**src/rtl/imm_gen_pipe.sv**
```systemverilog
// Immediate/constant generator with a registered valid/ready output stage and a
// one-entry skid buffer; all state advances on the falling clock edge.
module imm_gen_pipe #(
  parameter int DATA_W = 32,
  parameter int IMM0_W = 16,
  parameter int IMM1_W = 22,
  parameter int SHIFT  = 0
) (
  input  logic              clk,
  input  logic              rst_n,
  input  logic              in_valid,
  output logic              in_ready,
  input  logic [1:0]        mode,
  input  logic [IMM1_W-1:0] imm_raw,
  input  logic [DATA_W-1:0] pc_in,
  output logic              out_valid,
  input  logic              out_ready,
  output logic [DATA_W-1:0] const_out,
  output logic              out_ovf,
  output logic [15:0]       op_count
);

  localparam logic [1:0] MODE_SEXT0 = 2'd0;
  localparam logic [1:0] MODE_SEXT1 = 2'd1;
  localparam logic [1:0] MODE_ZEXT0 = 2'd2;
  localparam logic [1:0] MODE_PCREL = 2'd3;
  localparam logic [15:0] CNT_MAX   = 16'hFFFF;

  logic [DATA_W-1:0] sext0_s;
  logic [DATA_W-1:0] sext1_s;
  logic [DATA_W-1:0] zext0_s;
  logic [DATA_W-1:0] offs_s;
  logic [DATA_W-1:0] sum_s;
  logic [DATA_W-1:0] res_s;
  logic              pc_ovf_s;
  logic              res_ovf_s;

  logic              accept_s;
  logic              xfer_s;
  logic              load_out_s;

  logic [DATA_W-1:0] out_data_r;
  logic [DATA_W-1:0] skid_data_r;
  logic              out_ovf_r;
  logic              skid_ovf_r;
  logic              out_valid_r;
  logic              skid_full_r;
  logic              in_ready_r;
  logic [15:0]       op_count_r;

  logic [DATA_W-1:0] out_data_nxt_s;
  logic [DATA_W-1:0] skid_data_nxt_s;
  logic              out_ovf_nxt_s;
  logic              skid_ovf_nxt_s;
  logic              out_valid_nxt_s;
  logic              skid_full_nxt_s;

  // Constant formation for all modes and the mode select.
  always_comb begin
    sext0_s  = {{(DATA_W-IMM0_W){imm_raw[IMM0_W-1]}}, imm_raw[IMM0_W-1:0]};
    sext1_s  = {{(DATA_W-IMM1_W){imm_raw[IMM1_W-1]}}, imm_raw};
    zext0_s  = {{(DATA_W-IMM0_W){1'b0}}, imm_raw[IMM0_W-1:0]};
    offs_s   = sext1_s << SHIFT;
    sum_s    = offs_s + pc_in;
    // Overflow only when both addends agree in sign and the sum does not.
    pc_ovf_s = (offs_s[DATA_W-1] == pc_in[DATA_W-1]) &&
               (sum_s[DATA_W-1] != pc_in[DATA_W-1]);
    res_s     = {DATA_W{1'b0}};
    res_ovf_s = 1'b0;
    case (mode)
      MODE_SEXT0: begin
        res_s     = sext0_s;
        res_ovf_s = 1'b0;
      end
      MODE_SEXT1: begin
        res_s     = sext1_s;
        res_ovf_s = 1'b0;
      end
      MODE_ZEXT0: begin
        res_s     = zext0_s;
        res_ovf_s = 1'b0;
      end
      MODE_PCREL: begin
        res_s     = sum_s;
        res_ovf_s = pc_ovf_s;
      end
      default: begin
        res_s     = {DATA_W{1'b0}};
        res_ovf_s = 1'b0;
      end
    endcase
  end

  // Handshake qualifiers.
  always_comb begin
    accept_s   = in_valid & in_ready_r;
    xfer_s     = out_valid_r & out_ready;
    load_out_s = ~out_valid_r | xfer_s;
  end

  // Next state of output stage and skid; skid contents always leave first.
  always_comb begin
    out_data_nxt_s  = out_data_r;
    out_ovf_nxt_s   = out_ovf_r;
    out_valid_nxt_s = out_valid_r;
    skid_data_nxt_s = skid_data_r;
    skid_ovf_nxt_s  = skid_ovf_r;
    skid_full_nxt_s = skid_full_r;
    if (load_out_s) begin
      if (skid_full_r) begin
        out_data_nxt_s  = skid_data_r;
        out_ovf_nxt_s   = skid_ovf_r;
        out_valid_nxt_s = 1'b1;
        if (accept_s) begin
          skid_data_nxt_s = res_s;
          skid_ovf_nxt_s  = res_ovf_s;
          skid_full_nxt_s = 1'b1;
        end else begin
          skid_full_nxt_s = 1'b0;
        end
      end else if (accept_s) begin
        out_data_nxt_s  = res_s;
        out_ovf_nxt_s   = res_ovf_s;
        out_valid_nxt_s = 1'b1;
      end else begin
        out_valid_nxt_s = 1'b0;
      end
    end else if (accept_s) begin
      skid_data_nxt_s = res_s;
      skid_ovf_nxt_s  = res_ovf_s;
      skid_full_nxt_s = 1'b1;
    end else begin
      skid_full_nxt_s = skid_full_r;
    end
  end

  // Pipeline registers; in_ready is registered from the next skid state.
  always_ff @(negedge clk or negedge rst_n) begin
    if (!rst_n) begin
      out_data_r  <= {DATA_W{1'b0}};
      out_ovf_r   <= 1'b0;
      out_valid_r <= 1'b0;
      skid_data_r <= {DATA_W{1'b0}};
      skid_ovf_r  <= 1'b0;
      skid_full_r <= 1'b0;
      in_ready_r  <= 1'b1;
    end else begin
      out_data_r  <= out_data_nxt_s;
      out_ovf_r   <= out_ovf_nxt_s;
      out_valid_r <= out_valid_nxt_s;
      skid_data_r <= skid_data_nxt_s;
      skid_ovf_r  <= skid_ovf_nxt_s;
      skid_full_r <= skid_full_nxt_s;
      in_ready_r  <= ~skid_full_nxt_s;
    end
  end

  // Saturating count of accepted operations.
  always_ff @(negedge clk or negedge rst_n) begin
    if (!rst_n) begin
      op_count_r <= 16'd0;
    end else if (accept_s && (op_count_r != CNT_MAX)) begin
      op_count_r <= op_count_r + 16'd1;
    end else begin
      op_count_r <= op_count_r;
    end
  end

  assign in_ready  = in_ready_r;
  assign out_valid = out_valid_r;
  assign const_out = out_data_r;
  assign out_ovf   = out_ovf_r;
  assign op_count  = op_count_r;

endmodule
```
**config.mk**
```make
export PLATFORM = ihp-sg13g2
export DESIGN_NAME = imm_gen_pipe
export DESIGN_NICKNAME = d
export VERILOG_FILES = /design/src/rtl/imm_gen_pipe.sv
export SDC_FILE = /design/constraint.sdc
export NUM_CORES = 1
export LEC_CHECK = 0
export BUFFER_PORTS_ARGS = -buffer_cell sg13g2_buf_4
export CELL_PAD_IN_SITES_DETAIL_PLACEMENT = 0
export CELL_PAD_IN_SITES_GLOBAL_PLACEMENT = 1
export CORE_MARGIN = 18
export CORE_UTILIZATION = 30
export CTS_CLUSTER_DIAMETER = 60
export DETAILED_ROUTE_END_ITERATION = 8
export GPL_ROUTABILITY_DRIVEN = 0
export PLACE_DENSITY = 0.69
export RECOVER_POWER = 100
export SLEW_MARGIN = 40
export SYNTH_ARGS = -nofsm -noshare
export SYNTH_HDL_FRONTEND = slang
export SYNTH_SLANG_ARGS = --single-unit
```
**constraint.sdc**
```tcl
create_clock -name clk -period 4.75 [get_ports clk]
set_input_delay 0.7125 -clock clk [delete_from_list [all_inputs] [get_ports clk]]
set_output_delay 0.7125 -clock clk [all_outputs]
set_load 0.005 [all_outputs]
```
**ihp-sg13g2_excerpts/config.mk**
```make
# Some lines of ihp-sg13g2/config.mk
# A value set with ?= is a default, which the design's own settings replace.
export DONT_USE_CELLS += \
sg13g2_lgcp_1 \
sg13g2_sighold \
sg13g2_slgcp_1 \
sg13g2_dfrbp_2
export IO_PLACER_V ?= Metal2
export IO_PLACER_H ?= Metal3
export MIN_ROUTING_LAYER    ?= Metal2
export MAX_ROUTING_LAYER    ?= Metal5
```
**ihp-sg13g2_excerpts/tech.lef**
```lef
# Some lines of ihp-sg13g2/lef/sg13g2_tech.lef
LAYER Metal2
  TYPE ROUTING ;
  DIRECTION VERTICAL ;
  PITCH 0.48 ;
  WIDTH 0.20 ;
END Metal2
LAYER Metal3
  TYPE ROUTING ;
  DIRECTION HORIZONTAL ;
  PITCH 0.42 ;
  WIDTH 0.20 ;
END Metal3
LAYER Metal4
  TYPE ROUTING ;
  DIRECTION VERTICAL ;
  PITCH 0.48 ;
  WIDTH 0.20 ;
END Metal4
LAYER Metal5
  TYPE ROUTING ;
  DIRECTION HORIZONTAL ;
  PITCH 0.42 ;
  WIDTH 0.20 ;
END Metal5
# Some lines of ihp-sg13g2/lef/sg13g2_stdcell.lef
SITE CoreSite
  CLASS CORE ;
  SIZE 0.48 BY 3.78 ;
END CoreSite
```
**ihp-sg13g2_excerpts/setRC.tcl**
```tcl
# Some lines of ihp-sg13g2/setRC.tcl
# Resistance in kohm and capacitance in pF, per um of wire. Final timing uses extracted values instead.
set_layer_rc -layer Metal2 -resistance 2.53519E-03 -capacitance 1.69121E-04
set_layer_rc -layer Metal3 -resistance 1.54329E-03 -capacitance 1.82832E-04
set_layer_rc -layer Metal4 -resistance 6.31424E-04 -capacitance 1.66454E-04
set_layer_rc -layer Metal5 -resistance 6.84051E-04 -capacitance 8.57431E-05
set_wire_rc -signal -resistance 2.07259E-03 -capacitance 1.73072E-04
set_wire_rc -clock -resistance 2.48603E-03 -capacitance 1.44812E-04
```
**ihp-sg13g2_excerpts/cells.lib**
```liberty
/* Parts of the Liberty data used for synthesis and timing (excerpt, values as in the source). It
   holds, for a selection of cell families, the type with the most instances after synthesis of the
   first run. Other cells, attributes and tables are omitted. */
/* ihp-sg13g2/lib/sg13g2_stdcell_typ_1p20V_25C.lib */
library (sg13g2_stdcell_typ_1p20V_25C) {
  delay_model : table_lookup;
  capacitive_load_unit (1,pf);
  leakage_power_unit : "1pW";
  time_unit : "1ns";
  voltage_unit : "1V";
  nom_temperature : 25;
  nom_voltage : 1.2;
  operating_conditions (sg13g2_stdcell_typ_1p20V_25C) {
    process : 1;
    temperature : 25;
    voltage : 1.2;
  }
  cell (sg13g2_dfrbpq_1) {
    area : 48.9888;
    cell_leakage_power : 510.516;
    pin (Q) {
      direction : "output";
      function : "IQ";
    }
    pin (CLK) {
      direction : "input";
      capacitance : 0.00276968;
    }
    pin (D) {
      direction : "input";
      capacitance : 0.00141962;
    }
    pin (RESET_B) {
      direction : "input";
      capacitance : 0.00508666;
    }
    ff (IQ,IQN) {
      clear : "RESET_B'";
      clocked_on : "CLK";
      next_state : "D";
    }
  }
  cell (sg13g2_nand2_1) {
    area : 7.2576;
    cell_leakage_power : 81.2456;
    pin (Y) {
      direction : "output";
      function : "!(A*B)";
    }
    pin (A) {
      direction : "input";
      capacitance : 0.00288593;
    }
    pin (B) {
      direction : "input";
      capacitance : 0.00297812;
    }
  }
  cell (sg13g2_nor2_1) {
    area : 7.2576;
    cell_leakage_power : 82.9235;
    pin (Y) {
      direction : "output";
      function : "!(A+B)";
    }
    pin (A) {
      direction : "input";
      capacitance : 0.00304068;
    }
    pin (B) {
      direction : "input";
      capacitance : 0.00291906;
    }
  }
  cell (sg13g2_o21ai_1) {
    area : 9.072;
    cell_leakage_power : 126.64;
    pin (Y) {
      direction : "output";
      function : "!((A1+A2)*B1)";
    }
    pin (A1) {
      direction : "input";
      capacitance : 0.00337155;
    }
    pin (A2) {
      direction : "input";
      capacitance : 0.0033406;
    }
    pin (B1) {
      direction : "input";
      capacitance : 0.00320963;
    }
  }
}
```
* After elaboration in Yosys (flattened, before gate mapping)
Cells that the tools add are included.
** Storage, ports and cells
- Bits of input ports :: 60
- Word-level logic and storage cells :: 45
- Register bits :: 85
- Output and inout bits :: 51
** Cells by class
- Mux-type cells :: 17
- Reductions and logical operators :: 6
- Add/sub/neg operators :: 2
- Equal/unequal tests :: 7
- Bitwise logic cells :: 5
** Operators by type and width (number)
- $mux W32 :: 5
- $pmux W32 S4 :: 1
- $add A32 B32 Y32 :: 1
- $add A16 B1 Y16 const B :: 1
- $ne A16 B16 Y1 const B :: 1
- $mux W1 :: 10
- $eq A2 B2 Y1 const B :: 2
- $reduce_or A3 Y1 :: 1
- $and A1 B1 Y1 :: 2
- $eq A2 B1 Y1 const B :: 1
- $logic_and A1 B1 Y1 :: 2
- $logic_not A2 Y1 :: 1
- $ne A2 B1 Y1 const B :: 1
- $not A1 Y1 :: 2
- $pmux W1 S2 :: 1
- $reduce_and A2 Y1 :: 1
- $reduce_bool A2 Y1 :: 1
- $eq A1 B1 Y1 :: 1
- $ne A1 B1 Y1 :: 1
- $or A1 B1 Y1 :: 1

* Logic depth before layout (Yosys ltp)
Gate-level depths: netlist of the first run.
- Word-level depth :: 7
- Gate-level depth with buffers :: 13
- Depth with buffers taken out :: 10

* The excerpt's cells in the synthesized netlist of the first run
** Cells by type
- nand2_1 :: number 97, area 704.0 um^2
- dfrbpq_1 :: number 85, area 4164.0 um^2
- o21ai_1 :: number 81, area 734.8 um^2
- nor2_1 :: number 53, area 384.7 um^2
- other types (28) :: number 377, area 4050.5 um^2
- all cells :: number 693, area 10038.0 um^2

==> results of run 1 <==
-- stage by stage --
step | std cells | hold WS [ps]
floorplan | 693 | 261.6
global placement | 883 | 271.1
detailed placement | 883 | 275.4
CTS | 995 | 282.5
global route | 995 | 292.9
finish | 995 | 273.3
-- logic make-up after synthesis --
group,after synthesis,synth area share [%]
flops,85,41.48
compound gates,167,16.55
simple gates,283,24.47
xor+xnor,49,7.086
buf+inv,85,6.073
mux,24,4.338
-- cell usage after synthesis (4+ instances only) --
master | count | area (um^2)
nand3_1 | 28 | 254.0
nor3_1 | 29 | 263.1
or4_1 | 4 | 58.06
a21o_1 | 11 | 139.7
dfrbpq_1 | 85 | 4164
and3_1 | 9 | 114.3
and2_1 | 8 | 72.58
a221oi_1 | 7 | 101.6
xnor2_1 | 35 | 508.0
nor2_1 | 53 | 384.7
nand2_1 | 97 | 704.0
xor2_1 | 14 | 203.2
and4_1 | 6 | 87.09
a21oi_1 | 36 | 326.6
or3_1 | 4 | 50.80
a22oi_1 | 29 | 314.6
o21ai_1 | 81 | 734.8
mux2_1 | 24 | 435.5
inv_1 | 38 | 206.8
nor4_1 | 9 | 97.98
nand3b_1 | 5 | 63.50
nor2b_1 | 8 | 72.58
nand2b_1 | 8 | 72.58
or2_1 | 7 | 63.50
nand4_1 | 6 | 65.32
buf_1 | 40 | 290.3
-- per-layer routing --
metal | wire [um] | vias up | GRT usage, %
Metal5 | 0 | - | 0
Metal4 | 556 | 0 | 0
Metal3 | 10210 | 82 | 10.51
Metal2 | 12730 | 2471 | 16.32
Metal1 | - | 3063 | -
-- registers in the layout (all words and copies together), names as in the netlist --
signal	flops
op_count	16
skid_ovf_r	1
in_ready	1
out_valid	1
skid_data_r	32
const_out	32
skid_full_r	1
out_ovf	1
-- final timing paths --
| kind | from | to | cells after the start |
|---|---|---|---|
| setup / recovery | pc_in[11] | const_out[18] | 13 |
| hold / removal | const_out[4] | const_out[4] | 2 |
| setup reg to reg | out_valid | const_out[31] | 8 |
| hold reg to reg | const_out[4] | const_out[4] | 2 |
| max in group asynchronous | rst_n | skid_data_r[20] | 3 |
| min in group asynchronous | rst_n | const_out[2] | 1 |
-- power by group through the flow --
stage          clock network (uW)  registers (uW)  logic (uW)
3_3_place_gp                 77.2            1520         808
3_5_place_dp                 77.2            1520         815
2_1_floorplan                77.2            1480         412
4_1_cts                       917            1510         822
6_report                      909            1490         769
5_1_grt                       983            1520         865
-- placed cells by master, fill, tap and decap left out, drive strengths merged, types with 14 or more instances in the layout --
cell type	count
xnor2	35
inv	133
nand2	98
a21oi	39
a22oi	29
buf	204
nor2	53
mux2	24
nand3	28
o21ai	81
dlygate4sd2	50
xor2	14
nor3	29
dfrbpq	85
-- area by class of cell --
type | instances | area (um^2)
clock buffer | 17 | 749.3
multi-input combinational | 523 | 5260
timing repair buffer | 237 | 2515
sequential | 85 | 4164
fill | 2166 | 19680
clock inverter | 96 | 522.5
inverter | 37 | 201.4
-- critical path, stage by stage --
cell and delay, ps:
buf_1 80, buf_2 110, xnor2_1 100, nor4_1 160
buf_1 110, and2_1 110, nand2_1 60, o21ai_1 210
nor4_1 110, or4_1 230, xor2_1 90, mux2_1 180
a221oi_1 140
==> impl_metrics.ini, run 1 <==
[status]
outcome = complete, but fails checks
violations = fanout limit

[pwr]
leakage_uw = 1.286
p_total_uw = 3173
clockPowerShare_pct = 28.7
max-vdd-ir-drop_uv = 4231
power.density_nw_per_um2 = 236.6
pwr-share-seq_pct = 47.1
combPwrFrac_pct = 24.3
p_int_uw = 2330
p_sw_uw = 840.9
p_sw_share_pct = 26.51

[drt]
drc = 0
via_per_inst = 5.644
first_pass_iters = 4
ant_nets = 0
wire_per_inst_um = 23.62
drtIter0Drc = 216
wl_um = 23500
vias = 5616

[clock_tree]
ctsHtreeMaxLevel = 4
clock_latency_ps = 310
cts_buffers = 17
clk_pin_slew_ps = 20
cts-root-buf = buf_8
cts_sinks = 85
cts_resized = 0
holdBufCountCts = 0
cts_tree = done
cts_setup_buffers = 0
cts_buffer_depth = 2

[run]
cap_violations = 0

[global_routing]
grt_pass1_wl_um = 36280
grt_usage_pct = 6.547
grt_pass1_vias = 5719
grt_max_degree = 17
overflow = 0
grt_antenna_before_repair = 0

[critical_path]
crit_type = input pin to flip-flop
start_kind = input pin
arrival_ps = 2390
endpoint_kind = flip-flop
critPathMaxFanout = 5
r2r_slack_ps = 3200
required_ps = 2540

[finish]
drive_gt1_share_pct = 8.141
final_nets = 1046
final_area_um2 = 13410
final_core_util_pct = 40.53
n_antenna_cell = 0
area_growth_pct = 33.60

[yosys]
yosys_warnings = 1
syn_area_um2 = 10040
syn_nets = 753
synth_cell_types = 32
synth_cells = 693
synth_top_flop_cell = dfrbpq_1
synth.ff_latch_count = 85
syn_avg_cell_area_um2 = 14.49
yosysSeqAreaShare_pct = 41.48

[sta]
setup_violations = 0
final_max_slew_viol_count = 0
drv_fanout = 1
skew_ps = 11.75
rsz0062_at_grt = no
hold_viol_final = 0
worstMarginPinSlew_ps = 480.3
setup_ws_ps = 149.6
max_slew_margin_pct = 80.85
tns_ps = 0

[placed_design]
pre_cts_ws_ps = -171.1
dpl.hpwl_um = 18860
placed_area_um2 = 12230
port_buffers = 110

[floorplanning]
rows = 48
chipWidth_um = 218.9
die_area_um2 = 47930
fp.dieH_um = 218.9
ioPinCount = 111
start_util_pct = 30.33
nWellTaps = 0
core_um2 = 33090

[min_path]
hp-class = flip-flop to flip-flop
Power figures use the tool's default switching activity.
==> inputs of run 2 (changes only) <==
--- a/config.mk
+++ b/config.mk
@@ -9,11 +9,11 @@
 export CELL_PAD_IN_SITES_DETAIL_PLACEMENT = 0
 export CELL_PAD_IN_SITES_GLOBAL_PLACEMENT = 1
 export CORE_MARGIN = 18
-export CORE_UTILIZATION = 30
+export CORE_UTILIZATION = 46
 export CTS_CLUSTER_DIAMETER = 60
 export DETAILED_ROUTE_END_ITERATION = 8
 export GPL_ROUTABILITY_DRIVEN = 0
-export PLACE_DENSITY = 0.69
+export PLACE_DENSITY = 0.95
 export RECOVER_POWER = 100
 export SLEW_MARGIN = 40
 export SYNTH_ARGS = -nofsm -noshare
==> impl_metrics.ini, run 2 (synthesized netlist as in run 1, its figures left out) <==
[floorplanning]
start_util_pct = 47.43
ioPinCount = 111
core_um2 = 21170
rows = 38
die_area_um2 = 33760
chipWidth_um = 183.7
fp.dieH_um = 183.7
nWellTaps = 0

[finish]
final_nets = 1031
area_growth_pct = 32.42
instances_no_fill = 980
mostFrequentLayoutCell = inv_1
drive_gt1_share_pct = 8.265
mostFrequentLayoutCells = 133 x inv_1, 110 x buf_1, 97 x nand2_1
n_antenna_cell = 0

[placed_design]
placed_cells = 867
port_buffers = 110
dpl.hpwl_um = 18650
pre_cts_ws_ps = -193.5

[clock_tree]
cts_buffers = 17
cts_setup_buffers = 0
cts_tree = done
cts_sinks = 85
cts_buffer_depth = 2
cts_resized = 0
clock_latency_ps = 320
clk_pin_slew_ps = 30
holdBufCountCts = 0
ctsHtreeMaxLevel = 4
cts-root-buf = buf_8

[critical_path]
endpoint_kind = flip-flop
slowest_stage = a221oi_1
crit_type = input pin to flip-flop
arrival_ps = 2380
start_kind = input pin
required_ps = 2530
critPathMaxFanout = 4
r2r_slack_ps = 3070
cp_cell_sequence = buf_4 -> o21ai_1 -> a221oi_1 -> and2_1 -> a21oi_2 -> o21ai_1 -> nor4_1 -> or4_1 -> xor2_1 -> mux2_1 -> a221oi_1
critical-path-max-stage-delay_ps = 260

[sta]
final_max_slew_viol_count = 0
skew_ps = 15.68
worstMarginPinSlew_ps = 471.0
max_slew_margin_pct = 81.22
setup_violations = 0
drv_fanout = 1
rsz0062_at_grt = no
hold_viol_final = 0
setup_ws_ps = 149.1

[min_path]
hp-class = flip-flop to flip-flop

[pwr]
max-vdd-ir-drop_uv = 4826
power.density_nw_per_um2 = 239.9
leakage_uw = 0.5745

[run]
cap_violations = 0

[status]
outcome = complete, but fails checks
violations = fanout limit

[global_routing]
grt_antenna_before_repair = 0
overflow = 0
grt_pass1_wl_um = 37760
grt_pass1_vias = 5774
grt_usage_pct = 9.476
grt_max_degree = 17

[drt]
wire_per_inst_um = 24.22
vias = 5889
wl_um = 23740
drc = 0
first_pass_iters = 6
via_per_inst = 6.009
ant_nets = 0
drtIter0Drc = 445
## run 2: changes by cell type in the layout (fill, tap and decap cells not counted), sizes merged
cell         before  now
buf             204  187
dlygate4sd2      50   52
## run 2: final cells by class
| class | instances | area (um^2) |
|---|---|---|
| flip-flops and latches | 85 | 4164 |
| multi-input cells | 523 | 5255 |
| fillers | 1109 | 7873 |
| clock inverters | 96 | 522.5 |
| clock buffers | 17 | 749.3 |
| repair buffers | 222 | 2402 |
| inverters | 37 | 201.4 |
## run 2: through the flow
step                      util (%)  setup TNS (ps)  hold slack [ps]  power [uW]  cell area, um^2
after floorplan                  -               0            261.6        1969            10040
after global placement       57.12          -156.4            271.0        2362            12090
after detailed placement     57.12           -1834            277.2        2402            12090
after CTS                    63.11               0            284.6        3248            13360
after global routing         62.81               0            297.9        3371            13290
final                        62.81               0            279.1        3189            13290
## run 2: path summary, 6_finish.rpt
check,start,to,cells past startpoint
min in group asynchronous,rst_n,skid_data_r[0],1
max in group asynchronous,rst_n,const_out[26],4
setup reg to reg,out_valid,const_out[1],7
hold / removal,const_out[0],const_out[0],2
setup / recovery,imm_raw[4],const_out[18],11
hold reg to reg,const_out[0],const_out[0],2
## run 2: per-layer routing
metal   track usage [%]  vias to the layer above  wire, um
Metal5                0                        -         0
Metal3            14.06                      182      9834
Metal2            25.00                     2682     12990
Metal4           0.1199                        0       912
Metal1                -                     3025         -
## run 2: worst max-delay path: cells and delay by family
family | cells | cell delay, ps
compound gates | 5 | 800
xor+xnor | 1 | 100
buf+inv | 1 | 70
mux | 1 | 190
simple gates | 3 | 500
## run 2: power by group
part / internal (uW) / total, uW / switching [uW]
logic: 370 / 770 / 400
registers: 1390 / 1500 / 114
clock network: 567 / 917 / 349
==> inputs of run 3 (changes only) <==
--- a/config.mk
+++ b/config.mk
@@ -5,14 +5,16 @@
 export SDC_FILE = /design/constraint.sdc
 export NUM_CORES = 1
 export LEC_CHECK = 0
+export ABC_AREA = 1
 export BUFFER_PORTS_ARGS = -buffer_cell sg13g2_buf_4
 export CELL_PAD_IN_SITES_DETAIL_PLACEMENT = 0
 export CELL_PAD_IN_SITES_GLOBAL_PLACEMENT = 1
 export CORE_MARGIN = 18
 export CORE_UTILIZATION = 46
-export CTS_CLUSTER_DIAMETER = 60
+export CTS_CLUSTER_DIAMETER = 100
 export DETAILED_ROUTE_END_ITERATION = 8
 export GPL_ROUTABILITY_DRIVEN = 0
+export HOLD_SLACK_MARGIN = 0.1
 export PLACE_DENSITY = 0.95
 export RECOVER_POWER = 100
 export SLEW_MARGIN = 40
==> impl_metrics.ini, run 3 <==
[clock_tree]
cts-root-buf = buf_8
cts_sinks = 85
clock_latency_ps = 310
cts_buffers = 17
clk_pin_slew_ps = 20
cts_tree = done
ctsHtreeMaxLevel = 4
cts_buffer_depth = 2

[critical_path]
critPathTopFamily = simple AND/OR/NAND/NOR gates
critPathMaxFanout = 4
endpoint_kind = flip-flop
slowest_stage = nand3_1
critical-path-max-stage-delay_ps = 120
crit_type = input pin to flip-flop
critPathMostFrequentCell = nand2_2
arrival_ps = 3440
required_ps = 2560
start_kind = input pin
crit_buf_inv = 4

[yosys]
synth_most_common_cell = nand2_1
yosysSeqAreaShare_pct = 42.97
synth_cells = 732
synth.top_cells.by_count = 131 x nand2_1, 110 x inv_1, 103 x o21ai_1
syn_avg_cell_area_um2 = 13.24
synth_top_flop_cell = dfrbpq_1
syn_nets = 792
synth.area.top_cells = dfrbpq_1 43%, nand2_1 9.8%, o21ai_1 9.6%
synth_top_area_share_pct = 42.97
synth_largest_area_cell = dfrbpq_1
synth_cell_types = 32
yosys_warnings = 1
synth.ff_latch_count = 85
syn_area_um2 = 9691

[floorplanning]
ioPinCount = 111
nWellTaps = 0
fp.dieH_um = 181.1
start_util_pct = 46.70
chipWidth_um = 181.1
core_um2 = 20750
die_area_um2 = 32810
rows = 38

[sta]
rsz0062_at_grt = yes
worstMarginPinSlew_ps = 292.2
max_slew_margin_pct = 88.34
final_max_slew_viol_count = 0
hold_viol_final = 0
skew_ps = 12.67
drv_fanout = 1
setup_ws_ps = -884.4
setup_violations = 42

[drt]
via_per_inst = 5.426
dr_wl_metal4_um = 1505
drtIter0Drc = 384
first_pass_iters = 5
drc = 0
metal3WireLength_um = 9855
metal2Wirelength_um = 13270
wire_per_inst_um = 21.47
vias = 6229
ant_nets = 0
wl_um = 24650

[global_routing]
overflow = 0
grt_antenna_before_repair = 0
grt_max_degree = 17
grt_usage_pct = 10.48
grt_pass1_wl_um = 40940
grt_pass1_vias = 6445

[finish]
drive_gt1_share_pct = 14.11
mostFrequentLayoutCells = 212 x buf_1, 204 x inv_1, 115 x nand2_1
final_nets = 1199
n_antenna_cell = 0
final_core_util_pct = 68.39
mostFrequentLayoutCell = buf_1
area_growth_pct = 46.47

[pwr]
p_total_uw = 3348
power.density_nw_per_um2 = 235.9
leakage_uw = 0.5118
max-vdd-ir-drop_uv = 2470

[run]
cap_violations = 0

[status]
outcome = complete, but fails checks
violations = fanout limit, setup timing

[placed_design]
port_buffers = 110
pre_cts_ws_ps = -1048
dpl.hpwl_um = 17060

[min_path]
hp-class = flip-flop to flip-flop
run 3: worst min-delay path: stages (launching register included):
cell and delay [ps]:
dfrbpq_1 170, nand2_1 40, o21ai_1 40
run 3: final timing paths:
| kind | start | to | slack, ps | depth (start not counted) |
|---|---|---|---|---|
| min in group asynchronous | rst_n | skid_data_r[29] | 3210 | 2 |
| min reg2reg | const_out[25] | const_out[25] | 280 | 2 |
| max | imm_raw[0] | const_out[26] | -880 | 35 |
| min | const_out[25] | const_out[25] | 280 | 2 |
| max reg2reg | op_count[0] | op_count[12] | 2820 | 16 |
| max in group asynchronous | rst_n | skid_data_r[4] | 980 | 4 |
run 3: final cells by class:
type                    instances  area, um^2
clock buffers                  17       749.3
clock inverters                96       522.5
fillers                      1020        6559
inverters                     110       606.0
multi-input cells             506        4766
flip-flops and latches         85        4164
repair buffers                334        3386
run 3: metrics by stage:
stage,TNS (ps),std cells,cell area [um^2],hold WS (ps)
final,-26640,1148,14190,282.6
after global routing,-36990,1148,14190,309.9
after CTS,-24190,1211,14430,295.6
after detailed placement,-28940,941,11930,288.4
after global placement,-23980,941,11930,284.7
after floorplan,-12370,732,9707,274.3
run 3: metal layers:
metal / global-route usage (%) / share of wire (%) / vias up
Metal5: 0 / 0.069 / -
Metal4: 0.8860 / 6.1 / 2
Metal3: 14.84 / 40 / 264
Metal2: 27.90 / 54 / 2725
Metal1: - / - / 3238
run 3: power by group:
part,internal (uW),switching [uW]
clock,567,342
combinational,420,516
sequential,1400,101
run 3: cell families (layout without fill, tap and decap cells):
group           count (synthesis)  count (layout)  share of synthesized area [%]
simple gates                  283             283                          24.15
compound gates                189             189                          17.97
buf+inv                       141             557                          9.624
flops                          85              85                          42.97
xor+xnor                       29              29                          4.344
mux                             5               5                         0.9362
run 3: timing repair:
item                       in CTS  in global routing
hold buffers                    0                  0
pin swaps                      11                 31
setup endpoints to repair      33                 49
setup buffers                 161                 28
gates resized for setup        14                 48
